--- config.mk ---
export PLATFORM = ihp-sg13g2
export DESIGN_NAME = uart_tx_serializer
export DESIGN_NICKNAME = d
export VERILOG_FILES = /design/src/rtl/coso_uart_pkg.sv /design/src/rtl/uart_tx_serializer_baud_tick_gen.sv /design/src/rtl/uart_tx_serializer.sv
export SDC_FILE = /design/constraint.sdc
export NUM_CORES = 1
export LEC_CHECK = 0
export BUFFER_PORTS_ARGS = -buffer_cell sg13g2_buf_4
export CAP_MARGIN = 20
export CORE_UTILIZATION = 55
export CTS_BUF_LIST = sg13g2_buf_16
export CTS_CLUSTER_DIAMETER = 200
export DETAILED_ROUTE_END_ITERATION = 8
export GPL_TIMING_DRIVEN = 0
export PLACE_DENSITY_LB_ADDON = 0.25
export SYNTH_ARGS = -nofsm -noshare
export SYNTH_HDL_FRONTEND = slang
export SYNTH_SLANG_ARGS = --single-unit
--- constraint.sdc ---
create_clock -name clk -period 3.33 [get_ports clk]
set_input_delay 0.666 -clock clk [delete_from_list [all_inputs] [get_ports clk]]
set_output_delay 0.666 -clock clk [all_outputs]
set_load 0.01 [all_outputs]
--- src/rtl/coso_uart_pkg.sv ---
`default_nettype none
// +--------------------------------------------------------------------+
// | coso_uart_pkg: shared state encodings and constants for UART TX.   |
// | rev 1.0                                                            |
// +--------------------------------------------------------------------+
package coso_uart_pkg;

    typedef enum logic [1:0] {
        UART_IDLE  = 2'd0,
        UART_START = 2'd1,
        UART_DATA  = 2'd2,
        UART_STOP  = 2'd3
    } uart_state_e;

    localparam int unsigned UART_DATA_BITS            = 8;
    localparam int unsigned UART_CLKS_PER_BIT_DEFAULT = 16;
    localparam int unsigned UART_BIT_CNT_W            = 16;

endpackage : coso_uart_pkg
`default_nettype wire

--- src/rtl/uart_tx_serializer_baud_tick_gen.sv ---
`default_nettype none
// +--------------------------------------------------------------------+
// | baud_tick_gen: down-counter emitting a one-cycle bit-end pulse     |
// | every CLKS_PER_BIT cycles; synchronous clear reloads it. rev 1.0   |
// +--------------------------------------------------------------------+
module baud_tick_gen
    import coso_uart_pkg::*;
#(
    parameter int unsigned CLKS_PER_BIT = UART_CLKS_PER_BIT_DEFAULT
) (
    input  logic clk,
    input  logic rstn,
    input  logic clear_i,
    output logic bit_end_o
);

    localparam logic [UART_BIT_CNT_W-1:0] RELOAD = UART_BIT_CNT_W'(CLKS_PER_BIT - 1);

    logic [UART_BIT_CNT_W-1:0] cnt_q;
    logic [UART_BIT_CNT_W-1:0] cnt_d;
    logic                      cnt_zero;

    assign cnt_zero = (cnt_q == '0);

    always_comb begin
        cnt_d = cnt_q - 1'b1;
        if (clear_i || cnt_zero) begin
            cnt_d = RELOAD;
        end
    end

    always_ff @(posedge clk) begin
        if (!rstn) begin
            cnt_q <= '0;
        end else begin
            cnt_q <= cnt_d;
        end
    end

    // A clear cycle never reports a boundary, so a stale zero after reset is harmless.
    assign bit_end_o = cnt_zero && !clear_i;

endmodule : baud_tick_gen
`default_nettype wire

--- src/rtl/uart_tx_serializer.sv ---
`default_nettype none
// +--------------------------------------------------------------------+
// | uart_tx_serializer: 8N1 (or 8N2) UART byte transmitter with a      |
// | registered busy flag pacing the upstream packet FSM. rev 1.0       |
// +--------------------------------------------------------------------+
module uart_tx_serializer
    import coso_uart_pkg::*;
#(
    parameter int unsigned CLKS_PER_BIT = UART_CLKS_PER_BIT_DEFAULT,
    parameter int unsigned STOP_BITS    = 1
) (
    input  logic       clk,
    input  logic       rstn,
    input  logic       transmit,
    input  logic [7:0] tx_byte,
    output logic       tx,
    output logic       is_transmitting
);

    localparam logic [2:0] LAST_DATA_BIT = 3'(UART_DATA_BITS - 1);
    localparam logic       LAST_STOP_BIT = 1'(STOP_BITS - 1);

    uart_state_e state_q;
    logic [7:0]  shift_q;
    logic [2:0]  bit_idx_q;
    logic        stop_idx_q;
    logic        tx_q;
    logic        busy_q;
    logic        bit_end;
    logic        tick_clear;

    // Holding the tick generator in clear while idle aligns its first pulse with the start bit.
    assign tick_clear = (state_q == UART_IDLE);

    baud_tick_gen #(
        .CLKS_PER_BIT (CLKS_PER_BIT)
    ) u_baud_tick_gen (
        .clk       (clk),
        .rstn      (rstn),
        .clear_i   (tick_clear),
        .bit_end_o (bit_end)
    );

    always_ff @(posedge clk) begin
        if (!rstn) begin
            state_q    <= UART_IDLE;
            shift_q    <= '0;
            bit_idx_q  <= '0;
            stop_idx_q <= 1'b0;
            tx_q       <= 1'b1;
            busy_q     <= 1'b0;
        end else begin
            case (state_q)
                UART_IDLE: begin
                    tx_q   <= 1'b1;
                    busy_q <= 1'b0;
                    if (transmit) begin
                        shift_q <= tx_byte;
                        tx_q    <= 1'b0;
                        busy_q  <= 1'b1;
                        state_q <= UART_START;
                    end
                end
                UART_START: begin
                    if (bit_end) begin
                        tx_q      <= shift_q[0];
                        bit_idx_q <= '0;
                        state_q   <= UART_DATA;
                    end
                end
                UART_DATA: begin
                    if (bit_end) begin
                        if (bit_idx_q == LAST_DATA_BIT) begin
                            tx_q       <= 1'b1;
                            stop_idx_q <= 1'b0;
                            state_q    <= UART_STOP;
                        end else begin
                            shift_q   <= shift_q >> 1;
                            tx_q      <= shift_q[1];
                            bit_idx_q <= bit_idx_q + 3'd1;
                        end
                    end
                end
                UART_STOP: begin
                    if (bit_end) begin
                        if (stop_idx_q == LAST_STOP_BIT) begin
                            busy_q  <= 1'b0;
                            state_q <= UART_IDLE;
                        end else begin
                            stop_idx_q <= 1'b1;
                        end
                    end
                end
                default: begin
                    state_q <= UART_IDLE;
                end
            endcase
        end
    end

    assign tx              = tx_q;
    assign is_transmitting = busy_q;

endmodule : uart_tx_serializer
`default_nettype wire
==> flow_metrics.env, run 1 <==
export IMPL_drt_first_iter_violations=54
export IMPL_required_ns=3.34
export IMPL_p_leak_nw=103
export IMPL_io_buffers=12
export IMPL_fin_cells=230
export IMPL_finalCritPeriodShare_pct=47.4
export IMPL_die_width_um=107
export IMPL_status="finished clean"
export IMPL_drc=0
export IMPL_synth_top_area_cell="dfrbpq_1"
export IMPL_timing_rr_start="state_q[0]"
export IMPL_whs_endpoint="u_baud_tick_gen.cnt_q[15]"
export IMPL_tightestPinTransition_ns=0.292
export IMPL_cts_setup_buffers=0
export IMPL_setup_violations=0
export IMPL_power_density_nw_per_um2=308
export IMPL_final_util_pct=76.4
export IMPL_hp_class="flip-flop to flip-flop"
export IMPL_gp_congestion=0.489
export IMPL_fillers=193
export IMPL_postRouteAntennaNets=0
export IMPL_fmax_ghz=0.634
export IMPL_finalPower_mw=1.15
export IMPL_syn_inst=171
export IMPL_n_tap_cell=0
export IMPL_grt_max_degree=9
export IMPL_multi_input_area_um2=1240
export IMPL_dr_pass1_iters=4
export IMPL_ys_seq_area_share_pct=52.6
export IMPL_row_count=18
export IMPL_synthXorXnorAreaFrac_pct=4.52
export IMPL_fin_nets=242
export IMPL_synth_top_area_share_pct=52.6
export IMPL_grt_pass1_vias=1384
export IMPL_synth_mux_area_share_pct=0
export IMPL_die_h_um=107
export IMPL_r2r_cells=11
export IMPL_drv_fanout=0
export IMPL_placed_cells=220
export IMPL_avgSynthCellArea_um2=16.9
export IMPL_worstSkewPairLatency_ns=0.16
export IMPL_core_um2=4900
export IMPL_synth_compound_area_share_pct=14.1
export IMPL_startpoint_type="flip-flop"
export IMPL_area_growth_syn_to_layout_pct=29.6
export IMPL_synth_comb_area_leader="simple AND/OR/NAND/NOR gates"
export IMPL_grt_util_all_layers_pct=6.71
export IMPL_tns_ns=0
export IMPL_cp_end_kind="flip-flop"
export IMPL_syn_cell_area_um2=2890
export IMPL_cap_violations=0
export IMPL_ys_top_cells_by_area="dfrbpq_1 (53%), o21ai_1 (5.7%), nor2_1 (5.3%), a221oi_1 (4.5%), a21oi_1 (3.1%)"
export IMPL_yosysWarningCount=1
export IMPL_numCtsBuffers=9
export IMPL_cts_resized=0
export IMPL_drv_slew=0
export IMPL_synth_simple_area_share_pct=24.3
export IMPL_r2r_slack_ns=1.75
export IMPL_cts_tree="built"
export IMPL_hold_violations=0
export IMPL_cp_arrival_ns=1.59
export IMPL_whs_path_depth=2
export IMPL_layout_min_cycle_time_ns=1.58
export IMPL_fp_dieArea_um2=11500
export IMPL_rr_endpoint="shift_q[6]"
export IMPL_clock_sinks=31
export IMPL_cts_clk_slew_worst_paths_ns=0.02
export IMPL_grt_pass1_wl_mm=8.35
export IMPL_vias=1347
export IMPL_clk_path_buf_depth=2
export IMPL_viasPerCell=5.86
export IMPL_num_io_pins=13
export IMPL_dp_hpwl_mm=3.54
export IMPL_rsz0062_at_grt="no"
export IMPL_routed_wl_mm=4.84
export IMPL_cts_htree_levels=3
export IMPL_wire_per_inst_um=21.1
export IMPL_start_util_pct=59.0
export IMPL_timing_slew_headroom_pct=88.4
export IMPL_path_class="flip-flop to flip-flop"
export IMPL_hp_start="u_baud_tick_gen.cnt_q[15]"
export IMPL_dominantRegCellSynth="dfrbpq_1"
export IMPL_antenna_found_initial=0
export IMPL_fin_skew_ns=0.00210
export IMPL_synth_distinct_cells=30
export IMPL_antenna_cells=0
export IMPL_ir_drop_v=0.00294
export IMPL_synth_seq_cells=31
export IMPL_cts_hold_buf=0
export IMPL_drive_above_1_share_pct=14.8
export IMPL_grt_overflow=0
export IMPL_cts_root_buf="buf_16"
export IMPL_critPathMaxFanout=8
export IMPL_regArea_um2=1520
flip-flops by register name, indices dropped and copies added (netlist names):
name,count
is_transmitting,1
bit_idx_q,3
tx,1
u_baud_tick_gen.cnt_q,16
state_q,2
shift_q,8
cell families (layout without fill, tap and decap cells):
family | Yosys count | count (layout)
AOI/OAI and AO/OA | 39 | 39
xor gates and xnor gates | 9 | 9
buffers and inverters | 15 | 44
DFF | 31 | 31
other | 1 | 31
and+or+nand+nor | 76 | 76
power by group:
group	total (mW)	switching, mW	internal [mW]
Combinational	0.0878	0.0482	0.0396
Clock	0.524	0.132	0.392
Sequential	0.541	0.0101	0.531
Total	1.15	0.190	0.963
through the flow:
step	area [um^2]	hold WS, ns	setup WS, ns
5_1_grt	3740	0.317	1.59
3_5_place_dp	3330	0.294	1.77
2_1_floorplan	3110	0.255	2.08
4_1_cts	3740	0.299	1.74
3_3_place_gp	3280	0.266	1.91
6_report	3740	0.295	1.75
critical path, cell delays in order (launching register included):
cell,delay [ns]
dfrbpq_1,0.17
buf_2,0.08
buf_1,0.15
nor2b_1,0.06
buf_2,0.08
buf_1,0.14
and2_1,0.13
nand3_1,0.05
buf_4,0.09
buf_1,0.16
nand2_2,0.15
a221oi_1,0.17
layout by cell type (no fill, tap or decap):
| cell | synthesis | layout |
|---|---|---|
| and2_1 | 3 | 3 |
| nand2_2 | 4 | 4 |
| nand2b_1 | 10 | 10 |
| xor2_1 | 3 | 3 |
| nand2_1 | 8 | 8 |
| or2_1 | 1 | 1 |
| nor2_1 | 21 | 21 |
| a22oi_1 | 2 | 2 |
| dfrbpq_1 | 31 | 31 |
| buf_1 | 2 | 9 |
| and3_1 | 1 | 1 |
| a221oi_1 | 9 | 9 |
| buf_4 | 1 | 13 |
| and2_2 | 1 | 1 |
| nand4_1 | 2 | 2 |
| inv_1 | 8 | 9 |
| or3_1 | 2 | 2 |
| buf_2 | 3 | 3 |
| o21ai_1 | 18 | 18 |
| buf_8 | 1 | 1 |
| nor4_2 | 2 | 2 |
| a21oi_1 | 10 | 10 |
| xnor2_1 | 6 | 6 |
| nor4_1 | 2 | 2 |
| nor2b_1 | 6 | 6 |
| nor3_1 | 4 | 4 |
| and4_1 | 1 | 1 |
| tiehi | 1 | 31 |
| nand3_1 | 7 | 7 |
| buf_16 | 0 | 9 |
| nor3_2 | 1 | 1 |
how the worst max path moves through the flow:
stage,from,end,slack [ns],depth (start not counted)
final,state_q[0],shift_q[6],1.75,11
after global routing,state_q[0],shift_q[6],1.59,11
after CTS,state_q[0],shift_q[4],1.74,11
after detailed placement,state_q[0],shift_q[4],1.77,11
after global placement,transmit,shift_q[4],1.91,6
after floorplan,transmit,shift_q[6],2.08,5
per-layer routing:
metal   share of wire [%]  routed length (um)  track usage [%]
Metal5                  0                   0                0
Metal4                6.5                 313            0.596
Metal3                 40                1940             9.67
Metal2                 53                2590             17.6
cells in the mapped netlist (2+ instances only):
| cell | count |
|---|---|
| xor2_1 | 3 |
| nor3_1 | 4 |
| or3_1 | 2 |
| buf_1 | 2 |
| nor4_2 | 2 |
| and2_1 | 3 |
| nand2b_1 | 10 |
| a21oi_1 | 10 |
| a221oi_1 | 9 |
| o21ai_1 | 18 |
| xnor2_1 | 6 |
| a22oi_1 | 2 |
| nand2_2 | 4 |
| buf_2 | 3 |
| inv_1 | 8 |
| nor4_1 | 2 |
| nand4_1 | 2 |
| nor2_1 | 21 |
| nor2b_1 | 6 |
| dfrbpq_1 | 31 |
| nand2_1 | 8 |
| nand3_1 | 7 |
cell type report:
class / instances / area share [%]
sequential: 31 / 40.6
multi-input combinational: 124 / 33.1
clock buffer: 9 / 10.9
timing repair buffer: 19 / 6.01
tie: 31 / 6.01
buffer: 7 / 2.13
inverter: 8 / 1.16
clock inverter: 1 / 0.145
No activity file was read; power rests on OpenSTA's default activity.
==> run 2: changes to the inputs <==
--- a/config.mk
+++ b/config.mk
@@ -7,7 +7,7 @@
 export LEC_CHECK = 0
 export BUFFER_PORTS_ARGS = -buffer_cell sg13g2_buf_4
 export CAP_MARGIN = 20
-export CORE_UTILIZATION = 55
+export CORE_UTILIZATION = 53
 export CTS_BUF_LIST = sg13g2_buf_16
 export CTS_CLUSTER_DIAMETER = 200
 export DETAILED_ROUTE_END_ITERATION = 8
==> constraint.sdc (replaced) <==
create_clock -name clk -period 1.3 [get_ports clk]
set_input_delay 0.26 -clock clk [delete_from_list [all_inputs] [get_ports clk]]
set_output_delay 0.26 -clock clk [all_outputs]
set_load 0.01 [all_outputs]
==> flow_metrics.env, run 2 (synthesized netlist as in run 1, its figures left out) <==
export IMPL_power_switching_mw=0.490
export IMPL_worstSkewPairLatency_ns=0.16
export IMPL_tightestPinTransition_ns=0.186
export IMPL_fin_nets=250
export IMPL_viasPerCell=5.71
export IMPL_status="finished clean"
export IMPL_num_io_pins=13
export IMPL_grt_max_degree=9
export IMPL_critPathMaxFanout=8
export IMPL_n_tap_cell=0
export IMPL_core_um2=5270
export IMPL_antenna_cells=0
export IMPL_grt_pass1_wl_mm=8.21
export IMPL_cts_htree_levels=3
export IMPL_drv_fanout=0
export IMPL_postRouteAntennaNets=0
export IMPL_cts_clk_slew_worst_paths_ns=0.02
export IMPL_start_util_pct=54.8
export IMPL_numCtsBuffers=9
export IMPL_vias=1359
export IMPL_cts_tree="built"
export IMPL_clkPwrFrac_pct=44.9
export IMPL_cp_end_kind="flip-flop"
export IMPL_dr_pass1_iters=4
export IMPL_fp_dieArea_um2=11800
export IMPL_clk_path_buf_depth=2
export IMPL_placed_cell_area_um2=3330
export IMPL_startpoint_type="flip-flop"
export IMPL_switching_share_pct=16.5
export IMPL_final_util_pct=74.2
export IMPL_power_density_nw_per_um2=760
export IMPL_seq_power_share_pct=46.7
export IMPL_finalPower_mw=2.97
export IMPL_grt_overflow=0
export IMPL_antenna_found_initial=0
export IMPL_drv_slew=0
export IMPL_clock_sinks=31
export IMPL_die_width_um=109
export IMPL_grt_util_all_layers_pct=6.19
export IMPL_fin_skew_ns=0.00430
export IMPL_finalCritPeriodShare_pct=93.4
export IMPL_drt_first_iter_violations=60
export IMPL_die_h_um=109
export IMPL_wire_per_inst_um=20.4
export IMPL_placed_cells=220
export IMPL_p_int_mw=2.48
export IMPL_finalWorstSetupSlack_ns=0.0864
export IMPL_hold_violations=0
export IMPL_row_count=19
export IMPL_largest_register_ffs=16
export IMPL_setup_violations=0
export IMPL_grt_pass1_vias=1364
export IMPL_largest_register="u_baud_tick_gen.cnt_q"
export IMPL_layout_min_cycle_time_ns=1.21
export IMPL_p_leak_nw=118
export IMPL_timing_slew_headroom_pct=92.6
export IMPL_ir_drop_v=0.0129
export IMPL_drive_above_1_share_pct=20.6
export IMPL_hp_class="primary input to flip-flop"
export IMPL_dp_hpwl_mm=3.47
export IMPL_fmax_ghz=0.824
export IMPL_mostFrequentLayoutCell="tiehi"
export IMPL_path_class="flip-flop to flip-flop"
export IMPL_io_buffers=12
export IMPL_cts_root_buf="buf_16"
export IMPL_post_place_ws_ns=-0.271
export IMPL_required_ns=1.30
export IMPL_reg_largest_list="u_baud_tick_gen.cnt_q (16), shift_q (8), bit_idx_q (3)"
export IMPL_layout_common_cells="tiehi (31), dfrbpq_1 (29), nor2_1 (19), o21ai_1 (18), buf_4 (14)"
export IMPL_p_comb_share_pct=8.4
export IMPL_fin_area_um2=3910
export IMPL_cp_arrival_ns=1.22
export IMPL_area_growth_syn_to_layout_pct=35.4
export IMPL_fin_cells=238
export IMPL_gp_congestion=0.486
export IMPL_cts_hold_buf=0
export IMPL_cap_violations=0
export IMPL_routed_wl_mm=4.85
export IMPL_drc=0
-- run 2: repair_timing --
item	4_1_cts	5_1_grt
resized for setup	10	11
pin swaps	5	6
cloned	0	0
setup buffers	2	7
endpoints found under the setup margin	18	24
-- run 2: power by group through the flow --
stage / sequential [mW] / combinational [mW] / clock, mW
after floorplan: 1.39 / 0.155 / 0
after global placement: 1.39 / 0.206 / 0
after detailed placement: 1.39 / 0.218 / 0
after CTS: 1.39 / 0.231 / 1.35
after global routing: 1.39 / 0.276 / 1.40
final: 1.39 / 0.250 / 1.33
-- run 2: final timing paths --
check,endpoint,slack [ns],cells after the start,startpoint
setup / recovery,shift_q[0],0.09,10,state_q[0]
hold / removal,tx,0.28,2,rstn
setup reg to reg,shift_q[0],0.09,10,state_q[0]
hold reg to reg,u_baud_tick_gen.cnt_q[15],0.29,2,u_baud_tick_gen.cnt_q[15]
-- run 2: final cells by class --
| cell class | count | area [um^2] |
|---|---|---|
| fill | 215 | 1360 |
| clock inverter | 1 | 5.44 |
| timing repair buffer | 28 | 350 |
| clock buffer | 9 | 408 |
| inverter | 8 | 43.5 |
| buffer | 6 | 70.8 |
| tie | 31 | 225 |
| sequential | 31 | 1520 |
| multi-input combinational | 124 | 1290 |
-- run 2: critical path, cell delays in order (launching register included) --
cell and delay (ns):
dfrbpq_2 0.19, buf_8 0.08, nor2b_2 0.03, buf_2 0.08, buf_8 0.08, and2_1 0.09
nand3_1 0.04, buf_4 0.10, buf_8 0.08, nand2_2 0.11, a221oi_1 0.18
-- run 2: routing by layer --
metal | vias to the layer above | global-route usage [%] | wire length [um]
Metal5 | - | 0 | 0
Metal4 | 0 | 0 | 235
Metal3 | 49 | 8.56 | 1890
Metal2 | 582 | 17.4 | 2720
Metal1 | 728 | - | -
-- run 2: per-stage QoR --
| step | hold WS, ns | TNS, ns |
|---|---|---|
| floorplan | 0.255 | 0 |
| global placement | 0.267 | 0 |
| detailed placement | 0.271 | -2.76 |
| CTS | 0.277 | 0 |
| global route | 0.278 | -0.00280 |
| finish | 0.283 | 0 |
==> run 3: changes to the inputs <==
--- a/config.mk
+++ b/config.mk
@@ -7,7 +7,7 @@
 export LEC_CHECK = 0
 export BUFFER_PORTS_ARGS = -buffer_cell sg13g2_buf_4
 export CAP_MARGIN = 20
-export CORE_UTILIZATION = 53
+export CORE_UTILIZATION = 55
 export CTS_BUF_LIST = sg13g2_buf_16
 export CTS_CLUSTER_DIAMETER = 200
 export DETAILED_ROUTE_END_ITERATION = 8
==> constraint.sdc (replaced) <==
create_clock -name clk -period 1.5 [get_ports clk]
set_input_delay 0.3 -clock clk [delete_from_list [all_inputs] [get_ports clk]]
set_output_delay 0.3 -clock clk [all_outputs]
set_load 0.01 [all_outputs]
==> flow_metrics.env, run 3 (synthesized netlist as in run 1, its figures left out) <==
export IMPL_io_buffers=12
export IMPL_ir_drop_v=0.00692
export IMPL_required_ns=1.51
export IMPL_critPathMaxFanout=8
export IMPL_placed_cell_area_um2=3330
export IMPL_core_um2=4900
export IMPL_power_density_nw_per_um2=676
export IMPL_reg_largest_list="u_baud_tick_gen.cnt_q (16), shift_q (8), bit_idx_q (3)"
export IMPL_p_leak_nw=101
export IMPL_grt_pass1_wl_mm=8.35
export IMPL_cts_clk_slew_worst_paths_ns=0.02
export IMPL_whs_ns=0.305
export IMPL_post_place_ws_ns=-0.0612
export IMPL_fin_nets=244
export IMPL_drc=0
export IMPL_clk_path_buf_depth=2
export IMPL_cp_top_family="buffers and inverters"
export IMPL_wl_metal4_um=298
export IMPL_fmax_ghz=0.725
export IMPL_layout_common_cells="dfrbpq_1 (31), tiehi (31), nor2_1 (21), o21ai_1 (18), buf_4 (15)"
export IMPL_top_layer="Metal4"
export IMPL_tightestPinTransition_ns=0.279
export IMPL_crit_path_top_delay_cell="a221oi_1"
export IMPL_wl_metal2_mm=2.73
export IMPL_worstSkewPairLatency_ns=0.16
export IMPL_die_h_um=107
export IMPL_row_count=18
export IMPL_finalWorstSetupSlack_ns=0.121
export IMPL_cp_end_kind="flip-flop"
export IMPL_startpoint_type="flip-flop"
export IMPL_drv_fanout=0
export IMPL_largest_register_ffs=16
export IMPL_cts_tree="built"
export IMPL_hold_violations=0
export IMPL_path_cells="buf_2 -> buf_4 -> nor2b_1 -> buf_2 -> buf_2 -> and2_1 -> nand3_1 -> buf_4 -> buf_4 -> nand2_2 -> a221oi_1"
export IMPL_wire_per_inst_um=21.5
export IMPL_cts_root_buf="buf_16"
export IMPL_path_class="flip-flop to flip-flop"
export IMPL_drive_above_1_share_pct=16.8
export IMPL_status="finished clean"
export IMPL_numCtsBuffers=9
export IMPL_num_io_pins=13
export IMPL_grt_util_all_layers_pct=6.71
export IMPL_wl_metal3_mm=1.95
export IMPL_postRouteAntennaNets=0
export IMPL_fp_dieArea_um2=11500
export IMPL_hp_class="flip-flop to flip-flop"
export IMPL_gp_congestion=0.489
export IMPL_drv_slew=0
export IMPL_fin_skew_ns=0.00243
export IMPL_viasPerCell=5.92
export IMPL_drt_first_iter_violations=39
export IMPL_cts_htree_levels=3
export IMPL_timing_slew_headroom_pct=88.9
export IMPL_critPathBufInv=6
export IMPL_setup_violations=0
export IMPL_dp_hpwl_mm=3.54
export IMPL_fin_area_um2=3800
export IMPL_die_width_um=107
export IMPL_antenna_cells=0
export IMPL_largest_register="u_baud_tick_gen.cnt_q"
export IMPL_cpPeakStageDelay_ns=0.18
export IMPL_dr_pass1_iters=4
export IMPL_antenna_found_initial=0
export IMPL_area_growth_syn_to_layout_pct=31.5
export IMPL_n_tap_cell=0
export IMPL_layout_min_cycle_time_ns=1.38
export IMPL_grt_overflow=0
export IMPL_cp_arrival_ns=1.39
export IMPL_grt_pass1_vias=1384
export IMPL_vias=1374
export IMPL_finalCritPeriodShare_pct=91.9
export IMPL_start_util_pct=59.0
export IMPL_grt_max_degree=9
export IMPL_clock_sinks=31
export IMPL_routed_wl_mm=4.98
export IMPL_cap_violations=0
export IMPL_tns_ns=0
-- run 3: changes by cell type in the layout (fill, tap and decap cells not counted), moves of 2 or more --
cell      delta
dfrbpq_2     -2
buf_1        -4
buf_8        -3
dfrbpq_1     +2
nor2_1       +2
nor2_2       -2
-- run 3: path summary, 6_finish.rpt --
kind | slack, ns | cells after the start | end | start
max | 0.12 | 11 | shift_q[0] | state_q[0]
max reg2reg | 0.12 | 11 | shift_q[0] | state_q[0]
min reg2reg | 0.31 | 2 | u_baud_tick_gen.cnt_q[15] | u_baud_tick_gen.cnt_q[15]
min | 0.31 | 2 | u_baud_tick_gen.cnt_q[15] | u_baud_tick_gen.cnt_q[15]
-- run 3: per-layer routing --
metal	global-route usage (%)	up-vias
Metal4	0.596	0
Metal1	-	719
Metal5	0	-
Metal2	17.6	601
Metal3	9.67	54
-- run 3: area by class of cell --
type / instances / area (um^2)
tie: 31 / 225
multi-input combinational: 124 / 1260
inverter: 8 / 43.5
buffer: 7 / 79.8
clock inverter: 1 / 5.44
timing repair buffer: 21 / 256
clock buffer: 9 / 408
sequential: 31 / 1520
fill: 189 / 1100
-- run 3: metrics by stage --
stage	std cells	power, mW	util, %
global route	232	2.64	77.5
finish	232	2.57	77.5
CTS	230	2.57	76.5
global placement	213	1.38	67.0
floorplan	201	1.34	-
detailed placement	220	1.40	68.0
-- run 3: timing repair --
item,CTS,global route
pin swaps,1,4
hold buffers,0,0
setup buffers,0,2
gates resized for setup,2,5
setup endpoints to repair,7,15
-- run 3: worst min-delay path: stages, from the launching register on --
cell and delay (ns):
dfrbpq_1 0.18, nand2_1 0.04, nor3_1 0.04
-- run 3: power breakdown --
part	internal (mW)	switching, mW
registers	1.18	0.0231
logic	0.0922	0.109
clock network	0.871	0.292
